--- src/rtl/pipe_issue_ctrl.sv ---
`default_nettype none
// ============================================================================
// Module   : pipe_issue_ctrl
// Brief    : Decode-stage issue/hazard control with a shift-register scoreboard
//            and a multi-cycle multiply sequencer.
// Revision : 1.0
// ============================================================================
module pipe_issue_ctrl #(
  parameter int unsigned DEPTH      = 3,
  parameter logic [7:0]  MUL_OP     = 8'h07,
  parameter int unsigned MUL_CYCLES = 4
) (
  input  logic       clk,
  input  logic       rst_n,
  input  logic       id_valid,
  input  logic [7:0] id_op,
  input  logic [7:0] id_a,
  input  logic [7:0] id_b,
  input  logic [7:0] id_c,
  input  logic       flush,
  output logic       stall,
  output logic       issue,
  output logic       bubble,
  output logic       mc_busy,
  output logic [7:0] mc_count
);

  typedef enum logic [0:0] {
    IDLE = 1'b0,
    BUSY = 1'b1
  } state_e;

  localparam logic [7:0] MC_INIT  = 8'(MUL_CYCLES - 1);
  localparam bit         IS_MULTI = (MUL_CYCLES > 1);

  state_e                    state_q, state_d;
  logic [7:0]                mc_count_q, mc_count_d;
  logic [7:0]                mc_dest_q, mc_dest_d;
  logic [DEPTH-1:0]          sb_v_q, sb_v_d;
  logic [DEPTH-1:0][7:0]     sb_dest_q, sb_dest_d;

  logic                      sb0_v;
  logic [7:0]                sb0_dest;
  logic [DEPTH-2:0]          match_b, match_c;
  logic                      busy;
  logic                      reads_src;
  logic                      writes_dest;
  logic                      haz_b, haz_c, hazard;
  logic                      unused_retire;

  // The writeback stage sb[DEPTH-1] is excluded: its value is available this cycle.
  generate
    for (genvar i = 0; i < DEPTH - 1; i++) begin : g_match
      assign match_b[i] = sb_v_q[i] && (sb_dest_q[i] == id_b);
      assign match_c[i] = sb_v_q[i] && (sb_dest_q[i] == id_c);
    end
  endgenerate

  assign busy        = (state_q == BUSY);
  assign reads_src   = (id_op != 8'h00);
  assign writes_dest = (id_op != 8'h00) && !id_op[7] && (id_a != 8'h00);
  assign haz_b       = (id_b != 8'h00) && ((|match_b) || (busy && (mc_dest_q == id_b)));
  assign haz_c       = (id_c != 8'h00) && ((|match_c) || (busy && (mc_dest_q == id_c)));
  assign hazard      = reads_src && (haz_b || haz_c);

  always_comb begin
    state_d    = state_q;
    mc_count_d = mc_count_q;
    mc_dest_d  = mc_dest_q;
    sb0_v      = 1'b0;
    sb0_dest   = id_a;
    issue      = 1'b0;

    case (state_q)
      IDLE: begin
        issue = rst_n && id_valid && !hazard && !flush;
        if (issue) begin
          if (IS_MULTI && (id_op == MUL_OP)) begin
            state_d    = BUSY;
            mc_count_d = MC_INIT;
            mc_dest_d  = id_op[7] ? 8'h00 : id_a;
          end else begin
            sb0_v = writes_dest;
          end
        end
      end
      BUSY: begin
        mc_count_d = mc_count_q - 8'd1;
        // Multiply result enters the scoreboard in its last busy cycle.
        if (mc_count_q == 8'd1) begin
          state_d  = IDLE;
          sb0_v    = (mc_dest_q != 8'h00);
          sb0_dest = mc_dest_q;
        end
      end
      default: state_d = IDLE;
    endcase

    if (flush) begin
      state_d    = IDLE;
      mc_count_d = 8'h00;
      mc_dest_d  = 8'h00;
    end

    sb_v_d    = flush ? '0 : {sb_v_q[DEPTH-2:0], sb0_v};
    sb_dest_d = {sb_dest_q[DEPTH-2:0], sb0_dest};
  end

  always_ff @(posedge clk or negedge rst_n) begin
    if (!rst_n) begin
      state_q    <= IDLE;
      mc_count_q <= 8'h00;
      mc_dest_q  <= 8'h00;
      sb_v_q     <= '0;
      sb_dest_q  <= '0;
    end else begin
      state_q    <= state_d;
      mc_count_q <= mc_count_d;
      mc_dest_q  <= mc_dest_d;
      sb_v_q     <= sb_v_d;
      sb_dest_q  <= sb_dest_d;
    end
  end

  // Outputs are forced low while reset is held.
  assign stall    = rst_n && id_valid && !issue && !flush;
  assign bubble   = rst_n && !issue;
  assign mc_busy  = busy;
  assign mc_count = mc_count_q;

  assign unused_retire = ^{sb_v_q[DEPTH-1], sb_dest_q[DEPTH-1]};

endmodule
`default_nettype wire

--- config.mk ---
export PLATFORM = asap7
export DESIGN_NAME = pipe_issue_ctrl
export DESIGN_NICKNAME = d
export VERILOG_FILES = /design/src/rtl/pipe_issue_ctrl.sv
export SDC_FILE = /design/constraint.sdc
export NUM_CORES = 1
export LEC_CHECK = 0
export BUFFER_PORTS_ARGS = -buffer_cell BUFx3_ASAP7_75t_R
export CAP_MARGIN = 20
export CORE_MARGIN = 3
export CORE_UTILIZATION = 55
export CORNER = BC
export DETAILED_ROUTE_END_ITERATION = 7
export PLACE_DENSITY = 0.77
export SLEW_MARGIN = 20
export SYNTH_ARGS = -nofsm -noshare
export SYNTH_HDL_FRONTEND = slang
export SYNTH_SLANG_ARGS = --single-unit
--- constraint.sdc ---
# times in ps, capacitances in fF
create_clock -name clk -period 550 [get_ports clk]
set_input_delay 110 -clock clk [delete_from_list [all_inputs] [get_ports clk]]
set_output_delay 110 -clock clk [all_outputs]
set_load 2 [all_outputs]
Yosys cells after proc, flatten, opt, wreduce, memory -nomap -nowiden
Cells that the tools add are included.
- word-level logic and storage cells: 76
- register bits: 35
- add/sub/neg operators: 1
- equal/unequal tests: 11
- reduce and logical (&&, ||, !) cells: 35
- multiplexer cells: 22
- bitwise logic cells: 1
- operator list (kind ; number):
    $mux W8 ; 10
    $eq A8 B8 Y1 ; 6
    $reduce_bool A8 Y1 ; 5
    $logic_and A1 B1 Y1 ; 17
    $pmux W8 S2 ; 1
    $eq A8 B1 Y1 const B ; 1
    $eq A8 B3 Y1 const B ; 1
    $mux W1 ; 8
    $sub A8 B1 Y8 const B ; 1
    $ne A3 B3 Y1 const B ; 2
    $logic_not A1 Y1 ; 4
    $pmux W1 S2 ; 2
    $reduce_bool A2 Y1 ; 2
    $reduce_or A2 Y1 ; 2
    $logic_or A1 B1 Y1 ; 3
    $reduce_and A3 Y1 ; 1
    $mux W2 ; 1
    $ne A2 B2 Y1 const B ; 1
    $reduce_and A2 Y1 ; 1
    $not A1 Y1 ; 1

Depth between registers and ports, before layout
Gate-level depths: netlist of the first run.
- word-level depth: 14
- gate-level depth with buffers: 8
- depth with buffers taken out: 7

Least setup slack after synthesis of the first run
Ideal clock, no wire load.
- path kind: input to output
- from: input id_c[5]
- to: output bubble
- required time: 440.0 ps
- stages: 8
- arrival: 259.4 ps
- slack: 180.6 ps
- path through: XNOR2x2 OR3x1 OR5x1 AND4x1 AO21x2 AND3x2 BUFx6f NOR2x1
- longest elaborated chain between the ends: 13
- elaborated cells between the ends (all ways): 18
- classes of those cells: eq/ne (3); mux (1); reduce/logical (14)
- ends and longest elaborated chain (what ; line ; source):
    start: declaration ; 19 ; input logic [7:0] id_c,
    $eq A8 B8 Y1 ; 55 ; assign match_c[i] = sb_v_q[i] && (sb_dest_q[i] == id_c);
    $logic_and A1 B1 Y1 ; 55 ;
    $reduce_or A2 Y1 ; 63 ; assign haz_c = (id_c != 8'h00) && ((|match_c) || (busy && (mc_dest_q == id_c)));
    $logic_or A1 B1 Y1 ; 63 ;
    $logic_and A1 B1 Y1 * ; 63 ;
    $logic_or A1 B1 Y1 * ; 64 ; assign hazard = reads_src && (haz_b || haz_c);
    $logic_and A1 B1 Y1 * ; 64 ;
    $logic_not A1 Y1 * ; 76 ; issue = rst_n && id_valid && !hazard && !flush;
    $logic_and A1 B1 Y1 * (2 in a row) ; 76 ;
    $mux W1 * ; 74 ; case (state_q)
    named net issue ; 22 ; output logic issue,
    $logic_not A1 Y1 * ; 127 ; assign bubble = rst_n && !issue;
    $logic_and A1 B1 Y1 * ; 127 ;
    end: declaration ; 23 ; output logic bubble,
Mark *: on every way through the listed nets, which the timed path passes. The rest lies on a longest branch.

Worst setup path after layout of the first run
- from: input id_b[2]
- to: output stall
- longest elaborated chain between the ends: 14
- elaborated cells between the ends (all ways): 19
- classes of those cells: eq/ne (3); mux (1); reduce/logical (15)
- ends and longest elaborated chain (what ; line ; source):
    start: declaration ; 18 ; input logic [7:0] id_b,
    $eq A8 B8 Y1 ; 54 ; assign match_b[i] = sb_v_q[i] && (sb_dest_q[i] == id_b);
    $logic_and A1 B1 Y1 ; 54 ;
    $reduce_or A2 Y1 ; 62 ; assign haz_b = (id_b != 8'h00) && ((|match_b) || (busy && (mc_dest_q == id_b)));
    $logic_or A1 B1 Y1 ; 62 ;
    $logic_and A1 B1 Y1 * ; 62 ;
    $logic_or A1 B1 Y1 * ; 64 ;
    $logic_and A1 B1 Y1 * ; 64 ;
    $logic_not A1 Y1 * ; 76 ;
    $logic_and A1 B1 Y1 * (2 in a row) ; 76 ;
    $mux W1 * ; 74 ;
    $logic_not A1 Y1 * ; 126 ; assign stall = rst_n && id_valid && !issue && !flush;
    $logic_and A1 B1 Y1 * (2 in a row) ; 126 ;
    end: declaration ; 21 ; output logic stall,
Mark *: on every way between the ends. The rest lies on a longest branch, timed or not.

==> results of run 1 <==
layer usage:
metal	global-route usage, %	share of wire [%]	vias up
M1	-	-	911
M2	10.1	33	1347
M3	9.28	47	180
M4	3.05	16	40
M5	1.75	4.6	2
M6	0	0	0
M7	0	0	-
metrics by stage:
stage	total power [W]	std cells	utilization (%)	setup WS, ps
floorplan	0.0000977	270	-	181
global placement	0.000115	366	69.1	148
detailed placement	0.000115	366	69.1	148
CTS	0.000175	374	70.5	147
global route	0.000180	374	70.5	138
finish	0.000174	374	70.5	146
area by class of cell:
cell class / instances / share of cell area (%)
inverters: 35 / 3.67
flip-flops and latches: 35 / 31.8
clock buffers: 8 / 1.89
multi-input cells: 158 / 45.2
repair buffers: 47 / 9.86
well taps: 56 / 3.91
tie cells: 35 / 3.67
final timing paths:
path / start / endpoint / slack (ps) / cells past startpoint
setup / recovery: id_b[2] / stall / 146 / 9
hold / removal: sb_dest_d[13]$_DFF_PN0_ / sb_dest_d[21]$_DFF_PN0_ / 40 / 1
setup reg to reg: mc_dest_q[0]$_DFFE_PN0P_ / mc_count[7]$_DFFE_PN0P_ / 303 / 7
hold reg to reg: sb_dest_d[13]$_DFF_PN0_ / sb_dest_d[21]$_DFF_PN0_ / 40 / 1
max in group asynchronous: rst_n / mc_count[5]$_DFFE_PN0P_ / 447 / 1
min in group asynchronous: rst_n / sb_dest_d[21]$_DFF_PN0_ / 75 / 1
power groups by stage:
stage	sequential (W)	combinational, W	clock, W
4_1_cts	0.0000689	0.0000441	0.0000619
3_3_place_gp	0.0000709	0.0000438	0
6_report	0.0000689	0.0000442	0.0000613
5_1_grt	0.0000691	0.0000459	0.0000648
2_1_floorplan	0.0000704	0.0000273	0
3_5_place_dp	0.0000709	0.0000440	0
sequential cells by signal, indices dropped and copies added, names as in the netlist:
signal and flops:
mc_busy 1, mc_count 8, mc_dest_q 8, sb_dest_d 16, sb_v_q 2
Yosys cell counts, drive strengths merged, types with 4 or more instances:
cell type	n	area, sq um
OR4	13	1.33
OR5	7	0.816
NAND2	4	0.350
AND2	4	0.350
BUF	7	0.583
XNOR2	43	7.22
AND4	5	0.510
AO32	8	0.933
DFFASRHQN	35	13.3
NOR2	11	0.962
AO21	16	1.41
AND3	15	1.33
OAI21	4	0.467
INV	35	1.53
OA21	6	0.612
OR3	8	0.700
logic make-up (layout without fill, tap and decap cells):
family	after synthesis	after routing	synth area share (%)
buf+inv	42	90	6.17
xor+xnor	44	44	21.5
other cells	1	35	0.128
simple gates	71	71	19.9
flops	35	35	38.7
compound gates	43	43	13.6
worst max-delay path, stage by stage:
cell	delay [ps]
BUFx3_ASAP7_75t_R	15
OR4x1_ASAP7_75t_R	28
NOR2x1_ASAP7_75t_R	13
OR5x1_ASAP7_75t_R	17
AND4x1_ASAP7_75t_R	23
AO21x2_ASAP7_75t_R	22
AND3x2_ASAP7_75t_R	35
NOR2x1_ASAP7_75t_R	12
BUFx3_ASAP7_75t_R	16
==> load_flow_metrics.sql, run 1 <==
INSERT INTO impl_metrics (metric_group, metric, value, unit) VALUES
('pwr', 'power.switching_fraction', '30.9', '%'),
('min_path', 'worst_hold_path_type', 'reg -> reg', ''),
('job', 'max_cap_viol', '0', ''),
('worst_setup_path', 'timing.critical_path.arrival', '294', 'ps'),
('placed_design', 'port-buffer-count', '47', ''),
('pwr', 'power_report.internal_total', '0.000120', 'W'),
('sta', 'worst_clock_skew', '3.01', 'ps'),
('finish', 'layout.cell_area.non_filler', '41.7', 'sq um'),
('sta', 'fmax', '2.48', 'GHz'),
('clock_tree', 'clkLatencyLatePin', '38', 'ps'),
('sta', 'hold-worst-slack', '40.0', 'ps'),
('worst_setup_path', 'worstSetupEndpointType', 'primary output', ''),
('route', 'dr_wl_m3', '368', 'um'),
('synthesis', 'yosysWarnings', '1', ''),
('synthesis', 'synthFlopType', 'DFFASRHQNx1_ASAP7_75t_R', ''),
('route', 'remaining_drc_errors', '0', ''),
('route', 'm4_wirelength', '125', 'um'),
('finish', 'most_frequent_cells_in_the_layout', '47 x BUFx3_ASAP7_75t_R, 35 x INVx1_ASAP7_75t_R, 35 x DFFASRHQNx1_ASAP7_75t_R, 35 x TIEHIx1_ASAP7_75t_R, 22 x XNOR2x1_ASAP7_75t_R', ''),
('route', 'wl_per_cell', '2.11', 'um'),
('worst_setup_path', 'required', '440', 'ps'),
('clock_tree', 'clock_sink_count', '35', ''),
('synthesis', 'post_synth_inst_count', '236', ''),
('floorplan', 'floorplan.initialDensity', '57.9', '%'),
('pwr', 'vdd.ir_drop.worst', '1.49', 'mV'),
('pwr', 'p_seq_share', '39.5', '%'),
('worst_setup_path', 'timing.critical_path.fanout_max', '12', ''),
('clock_tree', 'master_cell_of_the_clock_root_buffer', 'BUFx2_ASAP7_75t_R', ''),
('clock_tree', 'tritoncts.num_buffers', '5', ''),
('finish', 'antenna_cells', '0', ''),
('route', 'drt_first_iter_violations', '50', ''),
('pwr', 'power_switching', '0.0000539', 'W'),
('synthesis', 'synth.distinct_cells', '31', ''),
('run_status', 'run_status', 'finished clean', ''),
('placed_design', 'placedInstanceArea', '40.9', 'sq um'),
('clock_tree', 'cts_hold_buffers', '0', ''),
('sta', 'final-hold-violation-count', '0', ''),
('synthesis', 'ys_seq_area_share', '38.7', '%'),
('finish', 'regArea', '13.3', 'sq um'),
('finish', 'layout_commonest_cell', 'BUFx3_ASAP7_75t_R', ''),
('sta', 'timing.final.crit_share', '73.4', '%'),
('pwr', 'share_clk_of_total_power', '35.1', '%'),
('clock_tree', 'post-cts-setup-buffers', '0', ''),
('finish', 'n_fill_cell', '332', ''),
('sta', 'period_needed', '404', 'ps'),
('sta', 'max_transition_viols_final', '0', ''),
('route', 'drt_pass1_iterations', '2', ''),
('route', 'ant_nets', '0', ''),
('clock_tree', 'ctsHtreeMaxLevel', '2', ''),
('global_route', 'grt_pass1_wl', '1210', 'um'),
('synthesis', 'synth-async-reset-ratio', '100', '%'),
('route', 'route.layer.m2.wl', '258', 'um'),
('global_route', 'grt_overflow_total', '0', ''),
('clock_tree', 'post_cts_resize_count', '0', ''),
('worst_setup_path', 'critPathKind', 'in -> out', ''),
('route', 'vias_per_cell', '6.63', ''),
('global_route', 'first_global_vias', '2378', ''),
('pwr', 'static-leakage-power', '23.0', 'nW'),
('clock_tree', 'cts_tree', 'built', ''),
('sta', 'setup_total_negative_slack', '0', 'ps'),
('floorplan', 'die_area', '193', 'sq um'),
('pwr', 'combPwrFrac', '25.3', '%'),
('synthesis', 'mappedNetlistArea', '34.3', 'sq um'),
('floorplan', 'die-width', '13.9', 'um'),
('global_route', 'grt_max_degree', '38', ''),
('pwr', 'power.density_cell_area', '4180', 'nW/um^2'),
('floorplan', 'floorplan.io_pins', '48', ''),
('route', 'dr_vias', '2480', ''),
('finish', 'fin_nets', '353', ''),
('synthesis', 'ys_ff_latch', '35', ''),
('clock_tree', 'path_clk_slew', '22', 'ps'),
('floorplan', 'fp.coreArea', '59.2', 'sq um');
Note: power is estimated with default switching activity, not from simulation.
==> run 2: changes to the inputs <==
- CORE_UTILIZATION: 55 -> 51
- PLACE_DENSITY: 0.77 -> 0.75
- clock period: 550 -> 324 ps (I/O delays scaled with it)
==> run 2 against run 1 <==
Net effect:
- die area is 4.4% higher
- combinational power is 74% higher
- clock power grew 73%
- core utilization fell by 3.3 points
==> load_flow_metrics.sql, run 2 (synthesized netlist as in run 1, its figures left out) <==
INSERT INTO impl_metrics (metric_group, metric, value, unit) VALUES
('finish', 'final_layout_size_suffix_gt1_share', '31.3', '%'),
('route', 'dr_vias', '2523', ''),
('floorplan', 'die-width', '14.2', 'um'),
('worst_setup_path', 'worstSetupEndpointType', 'primary output', ''),
('route', 'detail_route.wirelength', '817', 'um'),
('worst_setup_path', 'critical_path.endpoint', 'bubble', ''),
('placed_design', 'placedCellCount', '370', ''),
('floorplan', 'die_area', '202', 'sq um'),
('sta', 'period_needed', '317', 'ps'),
('finish', 'n_fill_cell', '368', ''),
('pwr', 'vdd.ir_drop.worst', '2.21', 'mV'),
('pwr', 'design_power_total', '0.000300', 'W'),
('finish', 'flow.area_growth_from_synthesis', '25.2', '%'),
('sta', 'setup_viol', '0', ''),
('sta', 'max_transition_viols_final', '0', ''),
('route', 'remaining_drc_errors', '0', ''),
('clock_tree', 'clkLatencyLatePin', '37', 'ps'),
('route', 'ant_nets', '0', ''),
('sta', 'grt_setup_unrepaired', 'yes', ''),
('job', 'max_cap_viol', '0', ''),
('clock_tree', 'cts_hold_buffers', '0', ''),
('global_route', 'grt.m4_usage', '3.47', '%'),
('global_route', 'globalRouteTotalUtil', '4.98', '%'),
('worst_setup_path', 'timing.critical_path.fanout_max', '5', ''),
('pwr', 'power.density_cell_area', '7000', 'nW/um^2'),
('clock_tree', 'tritoncts.num_buffers', '5', ''),
('floorplan', 'floorplan.die.height', '14.2', 'um'),
('worst_setup_path', 'reg2reg_from', 'mc_dest_q[0]$_DFFE_PN0P_', ''),
('route', 'wl_per_cell', '2.11', 'um'),
('global_route', 'grt_max_degree', '37', ''),
('floorplan', 'floorplan.io_pins', '48', ''),
('sta', 'worst_clock_skew', '3.57', 'ps'),
('finish', 'layout.cell_area.non_filler', '42.9', 'sq um'),
('route', 'drt_first_iter_violations', '87', ''),
('run_status', 'run_status', 'finished clean', ''),
('placed_design', 'hpwlAfterDp', '660', 'um'),
('finish', 'number_of_flip_flops_in_the_largest_register', '16', ''),
('global_route', 'first_global_vias', '2424', ''),
('sta', 'final-hold-violation-count', '0', ''),
('route', 'm4_wirelength', '132', 'um'),
('finish', 'layout_commonest_cell', 'BUFx3_ASAP7_75t_R', ''),
('route', 'dr_wl_m3', '369', 'um'),
('route', 'drt_pass1_iterations', '4', ''),
('clock_tree', 'ctsHtreeMaxLevel', '2', ''),
('finish', 'antenna_cells', '0', ''),
('sta', 'slew-limit-headroom', '74.3', '%'),
('finish', 'fin_cells', '387', ''),
('sta', 'setup_total_negative_slack', '0', 'ps'),
('clock_tree', 'cts_tree', 'built', ''),
('floorplan', 'floorplan.initialDensity', '53.7', '%'),
('finish', 'fin_nets', '365', ''),
('global_route', 'top_usage_layer', 'M2', ''),
('route', 'route.layer.m2.wl', '278', 'um'),
('worst_setup_path', 'critPathKind', 'reg -> out', ''),
('sta', 'timing.final.crit_share', '98.0', '%'),
('worst_setup_path', 'crit_path_start_kind', 'flip-flop', ''),
('clock_tree', 'path_clk_slew', '22', 'ps'),
('clock_tree', 'clk_path_buf_depth', '2', ''),
('worst_setup_path', 'worst_setup_path_start', 'mc_dest_q[0]$_DFFE_PN0P_', ''),
('floorplan', 'fp.coreArea', '63.8', 'sq um'),
('placed_design', 'gp_congestion', '0.618', ''),
('placed_design', 'port-buffer-count', '47', ''),
('global_route', 'grt_overflow_total', '0', ''),
('route', 'vias_per_cell', '6.52', ''),
('worst_setup_path', 'required', '259', 'ps'),
('sta', 'fmax', '3.15', 'GHz'),
('pwr', 'static-leakage-power', '24.6', 'nW'),
('finish', 'most_frequent_cells_in_the_layout', '59 x BUFx3_ASAP7_75t_R, 35 x INVx1_ASAP7_75t_R, 35 x DFFASRHQNx1_ASAP7_75t_R, 35 x TIEHIx1_ASAP7_75t_R, 22 x XNOR2x1_ASAP7_75t_R', ''),
('clock_tree', 'clock_sink_count', '35', ''),
('floorplan', 'std_cell_rows', '29', ''),
('clock_tree', 'master_cell_of_the_clock_root_buffer', 'BUFx2_ASAP7_75t_R', ''),
('global_route', 'grt.m3_usage', '9.31', '%'),
('finish', 'final_core_util', '67.2', '%'),
('placed_design', 'placedInstanceArea', '41.2', 'sq um'),
('global_route', 'grt_pass1_wl', '1270', 'um'),
('sta', 'tightest_slew', '82.1', 'ps'),
('worst_setup_path', 'r2r_cells', '8', ''),
('worst_setup_path', 'timing.critical_path.arrival', '253', 'ps'),
('min_path', 'worst_hold_path_type', 'in -> reg', ''),
('global_route', 'globalRoutem2Util', '10.2', '%'),
('worst_setup_path', 'reg_to_reg_end', 'mc_count[7]$_DFFE_PN0P_', ''),
('worst_setup_path', 'reg2reg_setup_slack', '73', 'ps');
## run 2: cell count changes in the layout (fill, tap and decap cells not counted), sizes merged
cell,change
BUF,+11
## run 2: metal layers
metal	part of all wire [%]	up-vias
M7	0	-
M6	0	0
M5	4.3	2
M4	16	35
M3	45	171
M2	34	1379
M1	-	936
## run 2: stage by stage
stage	worst slack, ps	hold slack (ps)
floorplan	45.0	39.2
global placement	13.9	40.9
detailed placement	14.8	42.4
CTS	5.93	35.4
global route	-2.81	34.4
finish	6.53	36.8
## run 2: cell type report
cell class	instances	area [sq um]	area share, %
Clock buffer	7	0.773	1.80
Inverter	35	1.53	3.57
Multi-Input combinational cell	158	19.0	44.2
Sequential cell	35	13.3	30.9
Tap cell	58	1.69	3.94
Tie cell	35	1.53	3.57
Timing Repair Buffer	59	5.16	12.0
## run 2: worst min path at each step
stage | start | end | slack [ps] | depth (start not counted)
global placement | sb_dest_d[13]$_DFF_PN0_ | sb_dest_d[21]$_DFF_PN0_ | 41 | 1
finish | flush | sb_v_q[1]$_DFF_PN0_ | 37 | 2
CTS | flush | sb_v_q[1]$_DFF_PN0_ | 35 | 2
global route | flush | sb_v_q[1]$_DFF_PN0_ | 34 | 2
detailed placement | sb_dest_d[13]$_DFF_PN0_ | sb_dest_d[21]$_DFF_PN0_ | 42 | 1
floorplan | sb_dest_d[13]$_DFF_PN0_ | sb_dest_d[21]$_DFF_PN0_ | 39 | 1
## run 2: worst max-delay path, stage by stage (launching register included)
cell	delay (ps)
DFFASRHQNx1_ASAP7_75t_R	58
XNOR2x1_ASAP7_75t_R	22
OR4x1_ASAP7_75t_R	24
OR5x1_ASAP7_75t_R	32
AND4x1_ASAP7_75t_R	15
AO21x2_ASAP7_75t_R	18
AND3x4_ASAP7_75t_R	22
NOR2x1_ASAP7_75t_R	8
BUFx3_ASAP7_75t_R	14
## run 2: where the power goes
part | total, W | switching [W] | internal (W)
combinational | 0.0000769 | 0.0000341 | 0.0000428
clock | 0.000106 | 0.0000509 | 0.0000554
sequential | 0.000117 | 0.00000613 | 0.000111
total | 0.000300 | 0.0000912 | 0.000209
## run 2: repair_timing
action | CTS | global route
pin swaps | 4 | 10
setup buffers | 9 | 1
endpoints found under the setup margin | 3 | 2
resized for setup | 1 | 0
gates cloned | 0 | 0
==> run 3: changes to the inputs <==
- ABC_AREA: default -> 1
- CORE_UTILIZATION: 51 -> 52
- CTS_BUF_LIST: default -> BUFx16f_ASAP7_75t_R
==> run 3 against run 2 <==
Net effect:
- first-iteration DRC count fell by 63%
- maximum frequency rose by 1.4%
- synthesized area rose by 17%
- global-route usage fell by 0.16 points
- core utilization rose by 0.61 points
- power rose by 43%
- wire length rose by 3.8%
- clock-buffer cell count fell by 2
- largest power group is now clock
==> load_flow_metrics.sql, run 3 <==
INSERT INTO impl_metrics (metric_group, metric, value, unit) VALUES
('run_status', 'run_status', 'finished clean', ''),
('sta', 'period_needed', '313', 'ps'),
('worst_setup_path', 'required', '259', 'ps'),
('sta', 'final-hold-violation-count', '0', ''),
('route', 'wl_per_cell', '1.94', 'um'),
('sta', 'grt_setup_unrepaired', 'no', ''),
('route', 'remaining_drc_errors', '0', ''),
('global_route', 'grt_overflow_total', '0', ''),
('worst_setup_path', 'reg2reg_setup_slack', '87', 'ps'),
('finish', 'final_core_util', '67.8', '%'),
('synthesis', 'synthFlopType', 'DFFASRHQNx1_ASAP7_75t_R', ''),
('synthesis', 'ys_ff_latch', '35', ''),
('placed_design', 'hpwlAfterDp', '710', 'um'),
('global_route', 'grt_pass1_wl', '1320', 'um'),
('pwr', 'power.switching_fraction', '29.0', '%'),
('floorplan', 'std_cell_rows', '31', ''),
('worst_setup_path', 'critical_path.endpoint', 'bubble', ''),
('global_route', 'grt_max_degree', '37', ''),
('synthesis', 'post_synth_top_area_share', '33.1', '%'),
('global_route', 'first_global_vias', '2561', ''),
('finish', 'flow.area_growth_from_synthesis', '23.9', '%'),
('synthesis', 'mappedNetlistArea', '40.1', 'sq um'),
('clock_tree', 'post_cts_resize_count', '0', ''),
('route', 'vias_per_cell', '6.03', ''),
('pwr', 'vdd.ir_drop.worst', '3.40', 'mV'),
('global_route', 'top_usage_layer', 'M3', ''),
('clock_tree', 'cts_hold_buffers', '0', ''),
('placed_design', 'placedInstanceArea', '47.2', 'sq um'),
('worst_setup_path', 'crit_chain', 'XOR2x2 > NAND3x1 > NOR2x1 > NAND2x1 > NAND2x1 > OAI21x1 > NAND2x1 > AOI21x1 > NAND2x1 > AND2x2 > BUFx3', ''),
('finish', 'layout_commonest_cell', 'BUFx3_ASAP7_75t_R', ''),
('min_path', 'worst_hold_path_type', 'reg -> reg', ''),
('synthesis', 'library_cell_with_the_highest_instance_count_after_synthesis', 'INVx1_ASAP7_75t_R', ''),
('worst_setup_path', 'worst_setup_path_start', 'mc_dest_q[2]$_DFFE_PN0P_', ''),
('finish', 'antenna_cells', '0', ''),
('worst_setup_path', 'worstSetupEndpointType', 'primary output', ''),
('pwr', 'power.density_cell_area', '8640', 'nW/um^2'),
('route', 'ant_nets', '0', ''),
('worst_setup_path', 'cp_slowest_cell', 'DFFASRHQNx1_ASAP7_75t_R', ''),
('pwr', 'power_switching', '0.000124', 'W'),
('sta', 'timing.final.crit_share', '96.6', '%'),
('finish', 'number_of_flip_flops_in_the_largest_register', '16', ''),
('floorplan', 'die-width', '14.8', 'um'),
('clock_tree', 'tritoncts.num_buffers', '5', ''),
('global_route', 'grt.m3_usage', '9.78', '%'),
('sta', 'worst_clock_skew', '2.21', 'ps'),
('sta', 'setup_slack', '11.0', 'ps'),
('clock_tree', 'master_cell_of_the_clock_root_buffer', 'BUFx16f_ASAP7_75t_R', ''),
('worst_setup_path', 'timing.critical_path.max_delay_family', 'simple AND/OR/NAND/NOR gates', ''),
('clock_tree', 'post-cts-setup-buffers', '0', ''),
('worst_setup_path', 'critPathMaxStageDelay', '58', 'ps'),
('floorplan', 'floorplan.die.height', '14.8', 'um'),
('floorplan', 'die_area', '218', 'sq um'),
('worst_setup_path', 'critPathKind', 'reg -> out', ''),
('floorplan', 'floorplan.io_pins', '48', ''),
('job', 'max_cap_viol', '0', ''),
('sta', 'setup_total_negative_slack', '0', 'ps'),
('finish', 'layout.cell_area.non_filler', '49.7', 'sq um'),
('sta', 'setup_viol', '0', ''),
('synthesis', 'synth-async-reset-ratio', '100', '%'),
('global_route', 'globalRoutem2Util', '9.23', '%'),
('route', 'detail_route.wirelength', '848', 'um'),
('pwr', 'p_seq_share', '27.6', '%'),
('sta', 'max_transition_viols_final', '0', ''),
('worst_setup_path', 'timing.critical_path.fanout_max', '5', ''),
('finish', 'fin_cells', '436', ''),
('finish', 'fin_nets', '409', ''),
('sta', 'slew-limit-headroom', '73.9', '%'),
('placed_design', 'post-place-ws', '25.7', 'ps'),
('clock_tree', 'clk_path_buf_depth', '2', ''),
('worst_setup_path', 'r2r_cells', '11', ''),
('route', 'drt_pass1_iterations', '2', ''),
('placed_design', 'port-buffer-count', '47', ''),
('worst_setup_path', 'reg2reg_from', 'mc_dest_q[0]$_DFFE_PN0P_', ''),
('pwr', 'power_report.internal_total', '0.000305', 'W'),
('clock_tree', 'clock_sink_count', '35', ''),
('worst_setup_path', 'worst-path-stages', '11', ''),
('synthesis', 'top_cells_by_area_in_the_synthesized_netlist', 'DFFASRHQNx1_ASAP7_75t_R 33%, XOR2x2_ASAP7_75t_R 14%, OAI21x1_ASAP7_75t_R 7.6%, NOR2x1_ASAP7_75t_R 6.5%, NAND3x1_ASAP7_75t_R 6.4%', ''),
('synthesis', 'yosys-top-cells-count', '37 x INVx1_ASAP7_75t_R, 35 x DFFASRHQNx1_ASAP7_75t_R, 35 x XOR2x2_ASAP7_75t_R', ''),
('finish', 'most_frequent_cells_in_the_layout', '57 x BUFx3_ASAP7_75t_R, 38 x INVx1_ASAP7_75t_R, 35 x XOR2x2_ASAP7_75t_R, 35 x DFFASRHQNx1_ASAP7_75t_R, 35 x TIEHIx1_ASAP7_75t_R', ''),
('synthesis', 'yosysWarnings', '1', ''),
('pwr', 'combPwrFrac', '21.7', '%'),
('worst_setup_path', 'timing.critical_path.buf_inv', '1', ''),
('synthesis', 'synth_top_cell_by_area', 'DFFASRHQNx1_ASAP7_75t_R', ''),
('synthesis', 'synth.distinct_cells', '33', ''),
('pwr', 'static-leakage-power', '29.6', 'nW'),
('route', 'drt_first_iter_violations', '32', ''),
('synthesis', 'postSynthAreaPerCell', '0.144', 'sq um'),
('synthesis', 'ys_seq_area_share', '33.1', '%'),
('route', 'dr_vias', '2631', ''),
('clock_tree', 'ctsHtreeMaxLevel', '2', ''),
('placed_design', 'placedCellCount', '420', ''),
('worst_setup_path', 'reg_to_reg_end', 'mc_dest_q[1]$_DFFE_PN0P_', ''),
('floorplan', 'floorplan.initialDensity', '54.8', '%'),
('floorplan', 'fp.coreArea', '73.2', 'sq um'),
('sta', 'tightest_slew', '83.6', 'ps'),
('global_route', 'globalRouteTotalUtil', '4.82', '%'),
('worst_setup_path', 'timing.critical_path.arrival', '248', 'ps'),
('sta', 'fmax', '3.19', 'GHz'),
('placed_design', 'gp_congestion', '0.577', ''),
('worst_setup_path', 'crit_path_start_kind', 'flip-flop', ''),
('clock_tree', 'clkLatencyLatePin', '32', 'ps'),
('synthesis', 'post_synth_inst_count', '279', ''),
('clock_tree', 'path_clk_slew', '8', 'ps'),
('finish', 'final_layout_size_suffix_gt1_share', '35.3', '%'),
('pwr', 'share_clk_of_total_power', '50.7', '%'),
('worst_setup_path', 'path_common_cell', 'NAND2x1_ASAP7_75t_R', ''),
('global_route', 'grt.m4_usage', '2.93', '%'),
('clock_tree', 'cts_tree', 'built', '');
[run 3: cell types whose count changed after synthesis, moves of 6 or more]
cell	delta
NOR2x1_ASAP7_75t_R	+19
NAND3x1_ASAP7_75t_R	+15
XNOR2x2_ASAP7_75t_R	-16
AO32x1_ASAP7_75t_R	-7
AO21x1_ASAP7_75t_R	-6
XOR2x2_ASAP7_75t_R	+34
XNOR2x1_ASAP7_75t_R	-13
NAND2x1_ASAP7_75t_R	+12
OR5x1_ASAP7_75t_R	-7
OR3x1_ASAP7_75t_R	-6
AND3x1_ASAP7_75t_R	-6
OAI21x1_ASAP7_75t_R	+22
OR4x1_ASAP7_75t_R	-10
[run 3: cell families (layout without fill, tap and decap cells)]
kind of cell           count (synthesis)  in the layout  synth area share (%)
AND/OR/NAND/NOR                      104            104                  28.5
AO/OA/AOI/OAI                         45             45                  12.3
flip-flops                            35             35                  33.1
buffers and inverters                 45            106                  6.11
XOR/XNOR                              49             49                  19.9
other                                  1             35                 0.109
[run 3: worst min-delay path by stage]
| stage | cells after the start | to | slack (ps) | startpoint |
|---|---|---|---|---|
| floorplan | 1 | mc_count[7]$_DFFE_PN0P_ | 39 | mc_count[7]$_DFFE_PN0P_ |
| global placement | 1 | mc_count[7]$_DFFE_PN0P_ | 41 | mc_count[7]$_DFFE_PN0P_ |
| detailed placement | 1 | mc_count[7]$_DFFE_PN0P_ | 42 | mc_count[7]$_DFFE_PN0P_ |
| CTS | 1 | mc_count[7]$_DFFE_PN0P_ | 42 | mc_count[7]$_DFFE_PN0P_ |
| global route | 1 | mc_count[7]$_DFFE_PN0P_ | 43 | mc_count[7]$_DFFE_PN0P_ |
| finish | 1 | mc_count[7]$_DFFE_PN0P_ | 41 | mc_count[7]$_DFFE_PN0P_ |
[run 3: worst reg2reg max path, stage delays in order, from the launching register on]
cell                     delay (ps)
DFFASRHQNx1_ASAP7_75t_R          58
XOR2x2_ASAP7_75t_R               35
NAND3x1_ASAP7_75t_R              11
INVx1_ASAP7_75t_R                10
NAND2x1_ASAP7_75t_R               8
NAND2x1_ASAP7_75t_R               9
OAI21x1_ASAP7_75t_R               9
NAND2x1_ASAP7_75t_R              11
AOI21x1_ASAP7_75t_R              15
NAND2x1_ASAP7_75t_R              13
OAI21x1_ASAP7_75t_R              27
OAI21x1_ASAP7_75t_R              18
[run 3: per-layer routing]
metal | part of all wire (%) | wire (um)
M2 | 34 | 285
M3 | 49 | 418
M4 | 13 | 108
M5 | 4.1 | 35
M6 | 0 | 0
M7 | 0 | 0
[run 3: area by class of cell]
class                   count  area (sq um)
multi-input cells         198          24.3
fillers                   401          23.6
flip-flops and latches     35          13.3
repair buffers             57          4.99
inverters                  41          1.94
well taps                  62          1.81
clock buffers               5          1.60
tie cells                  35          1.53
clock inverters             3         0.190
[run 3: stage by stage]
step,power [W],hold WS (ps)
finish,0.000429,41.3
CTS,0.000431,41.8
detailed placement,0.000213,41.5
global placement,0.000213,40.9
floorplan,0.000183,39.1
global route,0.000441,42.7
[run 3: power by group through the flow]
| stage | registers [W] | clock network (W) | logic (W) |
|---|---|---|---|
| 3_3_place_gp | 0.000120 | 0 | 0.0000927 |
| 4_1_cts | 0.000118 | 0.000219 | 0.0000936 |
| 3_5_place_dp | 0.000120 | 0 | 0.0000934 |
| 2_1_floorplan | 0.000119 | 0 | 0.0000641 |
| 5_1_grt | 0.000119 | 0.000225 | 0.0000976 |
| 6_report | 0.000118 | 0.000217 | 0.0000933 |
